**config.mk**
```make
export PLATFORM = asap7
export DESIGN_NAME = instruction_fetch
export DESIGN_NICKNAME = d
export VERILOG_FILES = /design/src/rtl/cpu_fetch_pkg.sv /design/src/rtl/fetch_watchdog.sv /design/src/rtl/instruction_fetch.sv
export SDC_FILE = /design/constraint.sdc
export NUM_CORES = 1
export LEC_CHECK = 0
export CAP_MARGIN = 20
export CORE_MARGIN = 2
export CORE_UTILIZATION = 30
export CORNER = TC
export CTS_CLUSTER_DIAMETER = 20
export DETAILED_ROUTE_END_ITERATION = 10
export DONT_BUFFER_PORTS = 1
export SYNTH_ARGS = -nofsm -noshare
export SYNTH_HDL_FRONTEND = slang
export SYNTH_SLANG_ARGS = --single-unit
```
**constraint.sdc**
```tcl
# times in ps, capacitances in fF
create_clock -name clk -period 280 [get_ports clk]
set_clock_uncertainty 20 [all_clocks]
set_input_delay 56 -clock clk [delete_from_list [all_inputs] [get_ports clk]]
set_output_delay 56 -clock clk [all_outputs]
set_load 3 [all_outputs]
```
**src/rtl/cpu_fetch_pkg.sv**
```systemverilog
// Shared types and defaults for the instruction fetch stage.
package cpu_fetch_pkg;

    localparam int unsigned ADDR_W_DEF      = 32;
    localparam int unsigned DATA_W_DEF      = 32;
    localparam int unsigned ACK_TIMEOUT_DEF = 256;

    typedef enum logic [2:0] {
        ST_IDLE    = 3'd0,
        ST_REQ     = 3'd1,
        ST_FULL    = 3'd2,
        ST_RESTART = 3'd3,
        ST_ERR     = 3'd4
    } state_e;

    // Watchdog counter width; at least one bit even for tiny timeouts.
    function automatic int unsigned wd_width(input int unsigned timeout);
        return (timeout <= 2) ? 1 : $clog2(timeout);
    endfunction

    localparam int unsigned WD_W_DEF = wd_width(ACK_TIMEOUT_DEF);

endpackage

```
**src/rtl/fetch_watchdog.sv**
```systemverilog
// Counts consecutive un-acknowledged request cycles and flags the timeout.
module fetch_watchdog
    import cpu_fetch_pkg::*;
#(
    parameter int unsigned ACK_TIMEOUT = ACK_TIMEOUT_DEF
) (
    input  logic clk,
    input  logic rst,
    input  logic clear,
    input  logic en,
    output logic expired
);

    localparam int unsigned WD_W = wd_width(ACK_TIMEOUT);

    logic [WD_W-1:0] count_q;
    logic [WD_W-1:0] count_d;

    always_comb begin
        count_d = count_q;
        if (clear) begin
            count_d = '0;
        end else if (en) begin
            count_d = count_q + WD_W'(1);
        end
    end

    always_ff @(posedge clk) begin
        if (rst) begin
            count_q <= '0;
        end else begin
            count_q <= count_d;
        end
    end

    assign expired = en && (count_q == WD_W'(ACK_TIMEOUT - 1));

endmodule

```
**src/rtl/instruction_fetch.sv**
```systemverilog
// Fetch stage: samples the PC, reads instruction memory with req/ack and
// presents the word to the decoder through a valid/ready instruction register.
module instruction_fetch
    import cpu_fetch_pkg::*;
#(
    parameter int unsigned ADDR_W      = ADDR_W_DEF,
    parameter int unsigned DATA_W      = DATA_W_DEF,
    parameter int unsigned ACK_TIMEOUT = ACK_TIMEOUT_DEF
) (
    input  logic              clk,
    input  logic              rst,
    input  logic [ADDR_W-1:0] pc,
    output logic              pc_inc,
    input  logic              flush,
    output logic              mem_req,
    output logic [ADDR_W-1:0] mem_addr,
    input  logic              mem_ack,
    input  logic [DATA_W-1:0] mem_rdata,
    output logic [DATA_W-1:0] ir,
    output logic [ADDR_W-1:0] ir_pc,
    output logic              ir_valid,
    input  logic              ir_ready,
    output logic              fetch_err
);

    state_e            state_q,    state_d;
    logic              discard_q,  discard_d;
    logic [ADDR_W-1:0] mem_addr_q, mem_addr_d;
    logic [DATA_W-1:0] ir_q,       ir_d;
    logic [ADDR_W-1:0] ir_pc_q,    ir_pc_d;
    logic              ir_valid_q, ir_valid_d;
    logic              fetch_err_q, fetch_err_d;
    logic              wd_expired;

    // Watchdog is held clear outside REQ, so every REQ entry starts from zero.
    fetch_watchdog #(
        .ACK_TIMEOUT (ACK_TIMEOUT)
    ) u_watchdog (
        .clk     (clk),
        .rst     (rst),
        .clear   (state_q != ST_REQ),
        .en      ((state_q == ST_REQ) && !mem_ack),
        .expired (wd_expired)
    );

    always_ff @(posedge clk) begin
        if (rst) begin
            state_q     <= ST_IDLE;
            discard_q   <= 1'b0;
            mem_addr_q  <= '0;
            ir_q        <= '0;
            ir_pc_q     <= '0;
            ir_valid_q  <= 1'b0;
            fetch_err_q <= 1'b0;
        end else begin
            state_q     <= state_d;
            discard_q   <= discard_d;
            mem_addr_q  <= mem_addr_d;
            ir_q        <= ir_d;
            ir_pc_q     <= ir_pc_d;
            ir_valid_q  <= ir_valid_d;
            fetch_err_q <= fetch_err_d;
        end
    end

    // Next state: timeout beats flush, flush beats ack/ready.
    always_comb begin
        state_d = state_q;
        unique case (state_q)
            ST_IDLE, ST_RESTART: state_d = flush ? ST_RESTART : ST_REQ;
            ST_REQ: begin
                if (wd_expired) begin
                    state_d = ST_ERR;
                end else if (mem_ack) begin
                    state_d = (discard_q || flush) ? ST_RESTART : ST_FULL;
                end
            end
            ST_FULL: begin
                if (flush) begin
                    state_d = ST_RESTART;
                end else if (ir_ready) begin
                    state_d = ST_REQ;
                end
            end
            ST_ERR:  state_d = ST_ERR;
            default: state_d = ST_IDLE;
        endcase
    end

    always_comb begin
        discard_d   = discard_q;
        mem_addr_d  = mem_addr_q;
        ir_d        = ir_q;
        ir_pc_d     = ir_pc_q;
        ir_valid_d  = ir_valid_q;
        fetch_err_d = fetch_err_q;
        pc_inc      = 1'b0;
        mem_req     = (state_q == ST_REQ);

        // The request address is captured only on REQ entry and frozen inside it.
        if ((state_q != ST_REQ) && (state_d == ST_REQ)) begin
            mem_addr_d = pc;
        end

        unique case (state_q)
            ST_REQ: begin
                if (wd_expired) begin
                    fetch_err_d = 1'b1;
                end else if (mem_ack) begin
                    discard_d = 1'b0;
                    if (!discard_q && !flush) begin
                        ir_d       = mem_rdata;
                        ir_pc_d    = mem_addr_q;
                        ir_valid_d = 1'b1;
                        pc_inc     = !rst;
                    end
                end else if (flush) begin
                    discard_d = 1'b1;
                end
            end
            ST_FULL: begin
                if (flush || ir_ready) begin
                    ir_valid_d = 1'b0;
                end
            end
            default: ;
        endcase
    end

    assign mem_addr  = mem_addr_q;
    assign ir        = ir_q;
    assign ir_pc     = ir_pc_q;
    assign ir_valid  = ir_valid_q;
    assign fetch_err = fetch_err_q;

endmodule

```
# After elaboration in Yosys (flattened, before gate mapping)
# Index checks and enable logic that the tools add are counted.
[totals] register_bits=110 in_bits=69 out_inout_bits=100 wordCells=58
[classes] n_addsub=1 n_eq_ne=11 muxes=18 bitwise=1 reduce_logical=19
[ops] op="2-to-1 mux 3 bit" count=4
[ops] op="one-hot mux 3 bit (4 select lines)" count=1
[ops] op="2-to-1 mux 1 bit" count=11
[ops] op="adder 8 x 1 -> 8 bit (second input constant)" count=1
[ops] op="== test 8 bit (second input constant)" count=1
[ops] op="== test 3 x 1 -> 1 bit (second input constant)" count=2
[ops] op="== test 3 x 2 -> 1 bit (second input constant)" count=2
[ops] op="AND reduction 5 bit" count=1
[ops] op="logical AND 1 bit" count=4
[ops] op="logical NOT 1 bit" count=4
[ops] op="inequality test 2 x 1 -> 1 bit (second input constant)" count=2
[ops] op="inequality test 2 bit (second input constant)" count=2
[ops] op="AND reduction 4 bit" count=1
[ops] op="nonzero test 2 bit" count=2
[ops] op="OR reduction 2 bit" count=2
[ops] op="== test 3 bit (second input constant)" count=1
[ops] op="logical NOT 3 bit" count=1
[ops] op="inequality test 3 x 1 -> 1 bit (second input constant)" count=1
[ops] op="AND reduction 3 bit" count=1
[ops] op="logical OR 1 bit" count=2
[ops] op="2-to-1 mux 2 bit" count=1
[ops] op="one-hot mux 1 bit (2 select lines)" count=1
[ops] op="AND reduction 2 bit" count=1
[ops] op="inverter 1 bit" count=1

# Logic depth before layout (Yosys ltp)
# Gate-level depths: netlist (run 1).
[depth] depth_word=7 depth_mapped=6 depth_no_buf=4

# Cells and area by module
# Synthesis (run 1) repeated with hierarchy kept, for this count alone.
[unflattened] cells_unflattened=509 area_unflattened_um2=66.310
[modules_own_cells] mod="instruction_fetch" n_inst=1 cells_each=472 area_per_inst_um2=61.265 seq_area_each_um2=29.743
[modules_own_cells] mod="fetch_watchdog" n_inst=1 cells_each=37 area_per_inst_um2=5.045 seq_area_each_um2=2.333

# Worst setup path before layout (run 1)
# No wires, ideal clock.
[synth_path] kind="reg-to-output" startpoint="reg state_q[2]" endpoint="out pc_inc" t_arrival_ps=204.1 required_ps=204.0 path_slack_ps=-0.1 stages_incl_launch_ff=5 path_buffers=1 path_cell_list="DFFHQNx1 > AND3x1 > BUFx2 > AND2x2 > AND4x1"
[synth_via] elab_chain_cells=5
[synth_rtl] element="start: declaration" line="instruction_fetch.sv:26" text="state_e state_q, state_d;"
[synth_rtl] element="start signal: assignment" line="instruction_fetch.sv:56" text="state_q <= state_d;"
[synth_rtl] element="== test 3 x 1 -> 1 bit *"
[synth_rtl] element="via mem_req" line="instruction_fetch.sv:15" text="output logic mem_req,"
[synth_rtl] element="logical AND 1 bit" line="instruction_fetch.sv:42" text=".en ((state_q == ST_REQ) && !mem_ack),"
[synth_rtl] element="logical AND 1 bit" line="fetch_watchdog.sv:36" text="assign expired = en && (count_q == WD_W'(ACK_TIMEOUT - 1));"
[synth_rtl] element="2-to-1 mux 1 bit" line="instruction_fetch.sv:107" text="if (wd_expired) begin"
[synth_rtl] element="2-to-1 mux 1 bit *" line="instruction_fetch.sv:105" text="unique case (state_q)"
[synth_rtl] element="end: declaration" line="instruction_fetch.sv:13" text="output logic pc_inc,"
# The timed path passes the listed nets; every way through them passes the cells marked *.

# Worst setup path after layout (run 1)
[layout_path] startpoint="reg state_q[2]" endpoint="out pc_inc"
[layout_via] elab_chain_cells=5
[layout_rtl] element="== test 3 x 1 -> 1 bit *" line="instruction_fetch.sv:42, instruction_fetch.sv:105"
[layout_rtl] element="logical AND 1 bit" line="instruction_fetch.sv:42"
[layout_rtl] element="logical AND 1 bit" line="fetch_watchdog.sv:36"
[layout_rtl] element="2-to-1 mux 1 bit" line="instruction_fetch.sv:107"
[layout_rtl] element="2-to-1 mux 1 bit *" line="instruction_fetch.sv:105"
# Mark *: on every way between the ends. The rest lies on a longest branch, timed or not.

==> impl_metrics.toml, run 1 <==
[outcome]
outcome = "finished, violations left"
violations = "negative setup slack"

[finish]
syn2layout_area_growth_pct = 35.0
mostFrequentLayoutCells = "141 x BUFx2, 110 x DFFHQNx1, 103 x INVx1, 102 x OA211x2, 45 x NAND2x2"
drive_gt1_share_pct = 55.2
fin_nets = 732
layout_commonest_cell = "BUFx2"
multi_input_area_sq_um = 27.2
antenna_cells = 0
final_area_sq_um = 87.2
utilization_pct = 41.8
seqCellArea_sq_um = 32.1
fillers = 917

[global_route]
overflow = 0
grt_util_all_layers_pct = 5.70
first_global_vias = 4613
grt_start_max_net_pins = 52
grt_pass1_wl_um = 2500

[floorplanning]
coreArea_sq_um = 209
rows = 53
start_util_pct = 31.0
die_area_sq_um = 349
die_h_um = 18.7
pin_count = 169
die_x_um = 18.7

[power]
p_comb_share_pct = 22.9
p_leak_nw = 86.5
p_total_mw = 1.04
intPower_mw = 0.757
power_switching_mw = 0.287
powerDensity_mw_per_mm2 = 12000
ir_drop_mv = 2.89
seqPwrFrac_pct = 50.3
clkPwrFrac_pct = 26.8
swShare_pct = 27.5

[setup_path]
r2r_slack_ps = -22
critPathMaxStageDelay_ps = 60
cp-end-kind = "output pin"
r2r_cells = 8
slowest_stage = "DFFHQNx1"
crit_arrival_ps = 242
r2r_start = "state_q[1]$_SDFF_PP0_"
critical_path_depth = 4
timing.rr.end = "ir[3]$_SDFFE_PP0P_"
critical_path_class = "flop to output pin"
cp.required_ps = 204
cp_cell_sequence = "BUFx3, AND3x1, AND2x2, AND4x2"
crit_path_start = "state_q[2]$_SDFF_PP0_"
crit_fanout = 2
critPathBufInv = 1
crit_family = "simple AND/OR/NAND/NOR gates"
crit_end = "pc_inc"
start_kind = "flop"

[timing]
finalMaxSlewViolations = 0
relSlewSlack_pct = 61.2
fin_tns_setup_ps = -846
fmax_mhz = 3140
tightest_slew_ps = 124
whs_ps = 7.96
rsz0062_at_grt = "true"
period_needed_ps = 318
finalSetupViolCount = 97
setup_slack_ps = -38.1
finalHoldViolCount = 0
fin_crit_sh_pct = 114

[logic_synthesis]
ys_seq_area_share_pct = 49.7
syn_area_sq_um = 64.6
postSynthNetCount = 564
yosys-top-cells-area = "DFFHQNx1 50%, OA211x2 18%, NAND2x1 9.5%, INVx1 7.2%, AO21x1 4.3%"
yosys.area.top_type = "DFFHQNx1"
synth_top_area_share_pct = 49.7
synth_cell_type_count = 22
synthArstFlopShare_pct = 0
synthCells = 495
synth_ff_type = "DFFHQNx1"
synth_seq_cells = 110
synth_warnings = 1
avgSynthCellArea_sq_um = 0.131

[clock_tree]
cts_buffers = 9
clk_pin_slew_ps = 30
clock_sink_count = 110
clkLatencyLatePin_ps = 68
htree_levels = 3
cts_root_buf = "BUFx4"
clk_path_buf_depth = 2
cts_tree = "built"

[route]
num_vias = 5123
route.detailed.drc = 0
wl_m2_um = 655
drtPass1Iterations = 4
antenna_left = 0
wl_per_cell_um = 2.40
wl_m4_um = 195
viasPerCell = 6.62
wl_m3_um = 865
wl_um = 1860
drt_iter0_drc = 115

[placed_design]
io_buffer_count = 0
dp_hpwl_um = 1230
gp_congestion = 0.557
place_area_sq_um = 67.3

[worst_hold_path]
hp-class = "input port to flop"

[run]
maxCapViolCount = 0
layout make-up:
type / instances / share of cell area, %
well taps: 106 / 3.55
clock inverters: 1 / 0.0836
repair buffers: 194 / 20.8
multi-input cells: 242 / 31.2
inverters: 106 / 5.37
clock buffers: 15 / 2.22
flip-flops and latches: 110 / 36.8
repair_timing:
action,CTS,global route
hold endpoints to repair,71,14
resized for setup,2,94
setup endpoints to repair,2,83
pin swaps,2,14
cloned,0,17
setup buffers,4,14
hold buffers,123,14
worst min-delay path by stage:
stage               slack [ps]     from  depth (start not counted)                                  to
floorplan                   31      rst                          1              fetch_err$_SDFFE_PP0P_
global placement            32      rst                          1              fetch_err$_SDFFE_PP0P_
detailed placement          32      rst                          1              fetch_err$_SDFFE_PP0P_
CTS                         -5   pc[31]                          2           mem_addr[31]$_SDFFE_PP0P_
global route              -0.1  mem_ack                          3  u_watchdog.count_q[0]$_SDFFE_PP0P_
finish                       8  mem_ack                          3  u_watchdog.count_q[0]$_SDFFE_PP0P_
flip-flops by register name, summed over array words and instances, names as in the netlist:
name                cells
ir                     32
fetch_err               1
ir_pc                  32
u_watchdog.count_q      8
ir_valid                1
discard_q               1
state_q                 3
mem_addr               32
cells by family after synthesis:
logic type      count (synthesis)  share of synthesized area [%]
buf+inv                       143                           12.2
simple gates                   98                           13.6
compound gates                143                           24.3
xor+xnor                        1                          0.248
flops                         110                           49.7
synthesized netlist by cell type, types with 2 or more instances:
cell type / number
DFFHQNx1: 110
INVx1: 106
OA211x2: 102
NAND2x1: 70
AO21x1: 32
BUFx2: 21
BUFx3: 10
OR3x1: 9
AND3x1: 8
BUFx6f: 5
OA21x2: 4
OR4x1: 4
AND2x2: 2
AOI21x1: 2
OAI21x1: 2
OR5x1: 2
through the flow:
step,std cells,worst slack [ps]
finish,774,-38.1
global route,774,-52.0
CTS,732,-41.0
detailed placement,589,6.57
global placement,589,10.4
floorplan,495,0.0973
power groups by stage:
stage	Clock (mW)	Sequential, mW	Combinational [mW]
floorplan	0	0.541	0.148
global placement	0	0.542	0.166
detailed placement	0	0.543	0.168
CTS	0.283	0.522	0.200
global route	0.297	0.527	0.251
finish	0.279	0.525	0.239
per-layer routing:
| layer | up-vias | track usage (%) | share of wire (%) |
|---|---|---|---|
| M7 | - | 0 | 0 |
| M6 | 0 | 0 | 0 |
| M5 | 0 | 3.00 | 7.5 |
| M4 | 124 | 2.72 | 11 |
| M3 | 346 | 11.1 | 47 |
| M2 | 2692 | 11.3 | 35 |
| M1 | 1961 | - | - |
worst min-delay path: stages:
cell     delay [ps]
INVx1             6
BUFx3            19
OA211x2          31
Power figures use the tool's default switching activity.
==> run 2: changes to the inputs <==
--- a/config.mk
+++ b/config.mk
@@ -5,6 +5,7 @@
 export SDC_FILE = /design/constraint.sdc
 export NUM_CORES = 1
 export LEC_CHECK = 0
+export ABC_AREA = 1
 export CAP_MARGIN = 20
 export CORE_MARGIN = 2
 export CORE_UTILIZATION = 30
==> impl_metrics.toml, run 2 <==
[global_route]
grt-busiest-layer = "M2"
first_global_vias = 5274
grt_start_max_net_pins = 102
grt_util_m2_pct = 11.1
grt_pass1_wl_um = 2880
overflow = 0
grt_util_all_layers_pct = 5.52
use_m4_pct = 2.61
grt_use_m3_pct = 10.6

[floorplanning]
die_x_um = 20.2
die_h_um = 20.2
die_area_sq_um = 408
pin_count = 169
start_util_pct = 30.6
rows = 59
coreArea_sq_um = 257

[clock_tree]
clk_path_buf_depth = 2
clock_sink_count = 110
cts_root_buf = "BUFx4"
cts_buffers = 9
clk_pin_slew_ps = 34
clkLatencyLatePin_ps = 71
htree_levels = 3
cts_tree = "built"

[logic_synthesis]
synth_most_common_cell = "DFFHQNx1"
synth_top_area_share_pct = 40.7
yosys-top-cells-area = "DFFHQNx1 41%, AOI211x1 14%, NOR2x1 8.9%, NAND3x1 7.1%, AOI21x1 7.0%"
synth_seq_cells = 110
postSynthNetCount = 630
synth_cell_type_count = 25
synth_ff_type = "DFFHQNx1"
synthTopCellsByCount = "110 x DFFHQNx1, 109 x INVx1, 80 x NOR2x1, 65 x AOI211x1, 47 x AOI21x1"
yosys.area.top_type = "DFFHQNx1"
ys_seq_area_share_pct = 40.7
synthArstFlopShare_pct = 0
syn_area_sq_um = 78.7
avgSynthCellArea_sq_um = 0.140
synthCells = 561
synth_warnings = 1

[finish]
antenna_cells = 0
drive_gt1_share_pct = 38.0
syn2layout_area_growth_pct = 30.4
fin_nets = 821
fillers = 1102
final_area_sq_um = 103
mostFrequentLayoutCells = "168 x BUFx2, 110 x DFFHQNx1, 109 x INVx1, 65 x AOI211x1, 47 x AOI21x1"
layout_commonest_cell = "BUFx2"

[worst_hold_path]
worstHoldStart = "pc[15]"
hp-class = "input port to flop"
hold_depth = 4
hold_end = "mem_addr[15]$_SDFFE_PP0P_"

[run]
maxCapViolCount = 0

[route]
antenna_left = 0
drtPass1Iterations = 4
drt_iter0_drc = 100
viasPerCell = 6.37
route.detailed.drc = 0
wl_per_cell_um = 2.37
wl_um = 2080
num_vias = 5574

[placed_design]
place_area_sq_um = 80.0
pre_cts_slack_ps = 11.1
dp_hpwl_um = 1320
io_buffer_count = 0
gp_congestion = 0.520

[setup_path]
crit_arrival_ps = 214
cp_cell_sequence = "NAND3x2, NOR2x1, AND2x4"
start_kind = "flop"
cp.required_ps = 204
slowest_stage = "DFFHQNx1"
cp-end-kind = "output pin"
critical_path_class = "flop to output pin"
crit_path_start = "state_q[2]$_SDFF_PP0_"
r2r_cells = 8
timing.rr.end = "mem_addr[14]$_SDFFE_PP0P_"
r2r_slack_ps = -8
r2r_start = "state_q[2]$_SDFF_PP0_"
critPathMaxStageDelay_ps = 76
crit_fanout = 3

[timing]
rsz0062_at_grt = "true"
finalHoldViolCount = 0
relSlewSlack_pct = 3.57
whs_ps = 5.78
finalSetupViolCount = 50
tightest_slew_ps = 309
setup_slack_ps = -10.2
fmax_mhz = 3450
period_needed_ps = 290
finalMaxSlewViolations = 0
fin_crit_sh_pct = 104

[power]
ir_drop_mv = 3.20
p_total_mw = 1.06
p_leak_nw = 90.4
powerDensity_mw_per_mm2 = 10300

[outcome]
violations = "negative setup slack"
outcome = "finished, violations left"
[run 2: changes by cell type after synthesis, moves of 10 or more]
cell | before | now
BUFx3 | 10 | 0
NAND3x1 | 0 | 35
NAND2x1 | 70 | 5
AOI21x1 | 2 | 47
AO21x1 | 32 | 6
OA211x2 | 102 | 0
OAI21x1 | 2 | 41
AOI211x1 | 0 | 65
NOR2x1 | 0 | 80
[run 2: kinds of logic (layout without fill, tap and decap cells)]
logic type | Yosys count | after routing | share of synthesized area (%)
buffers and inverters | 155 | 351 | 12.0
AND/OR/NAND/NOR | 134 | 134 | 18.7
XOR/XNOR | 1 | 1 | 0.204
flip-flops | 110 | 110 | 40.7
AO/OA/AOI/OAI | 161 | 161 | 28.4
[run 2: layout make-up]
cell class / instances / area, sq um / share of cell area [%]
Clock buffer: 11 / 1.47 / 1.43
Clock inverter: 5 / 0.758 / 0.738
Inverter: 115 / 5.13 / 5.00
Multi-Input combinational cell: 296 / 39.5 / 38.4
Sequential cell: 110 / 32.1 / 31.2
Tap cell: 118 / 3.44 / 3.35
Timing Repair Buffer: 220 / 20.4 / 19.8
[run 2: power by group]
part,switching (mW),leakage [nW],total (mW),internal [mW]
clock network,0.172,2.63,0.285,0.113
logic,0.160,63.4,0.257,0.0975
registers,0.0136,24.4,0.514,0.500
total,0.346,90.4,1.06,0.711
[run 2: timing repair]
item | 4_1_cts | 5_1_grt
endpoints found under the hold margin | 109 | 34
pin swaps | 2 | 7
endpoints found under the setup margin | 2 | 93
setup buffers | 8 | 14
cloned | 0 | 12
hold buffers | 137 | 32
[run 2: worst max-delay path, delay by kind of cell, from the launching register on]
family / cells / cell delay, ps
flip-flops: 1 / 76
AND/OR/NAND/NOR: 3 / 68
[run 2: how the worst max path moves through the flow]
stage                     cells past startpoint  slack, ps                       end
after floorplan                               8          7  mem_addr[3]$_SDFFE_PP0P_
after global placement                        7         15  mem_addr[3]$_SDFFE_PP0P_
after detailed placement                      6         11    ir_pc[14]$_SDFFE_PP0P_
after CTS                                     3        -13                    pc_inc
after global routing                          3        -19                    pc_inc
final                                         3        -10                    pc_inc
[run 2: per-layer routing]
metal  up-vias  wire, um
M3         312       979
M6           2         0
M2        2942       732
M5           2       161
M4         133       198
M1        2183         -
M7           -         4
[run 2: through the flow]
stage,setup TNS (ps),utilization (%),cells
2_1_floorplan,0,-,561
3_3_place_gp,0,31.1,656
3_5_place_dp,0,31.1,656
4_1_cts,-54.6,36.3,817
5_1_grt,-826,39.9,875
6_report,-208,39.9,875
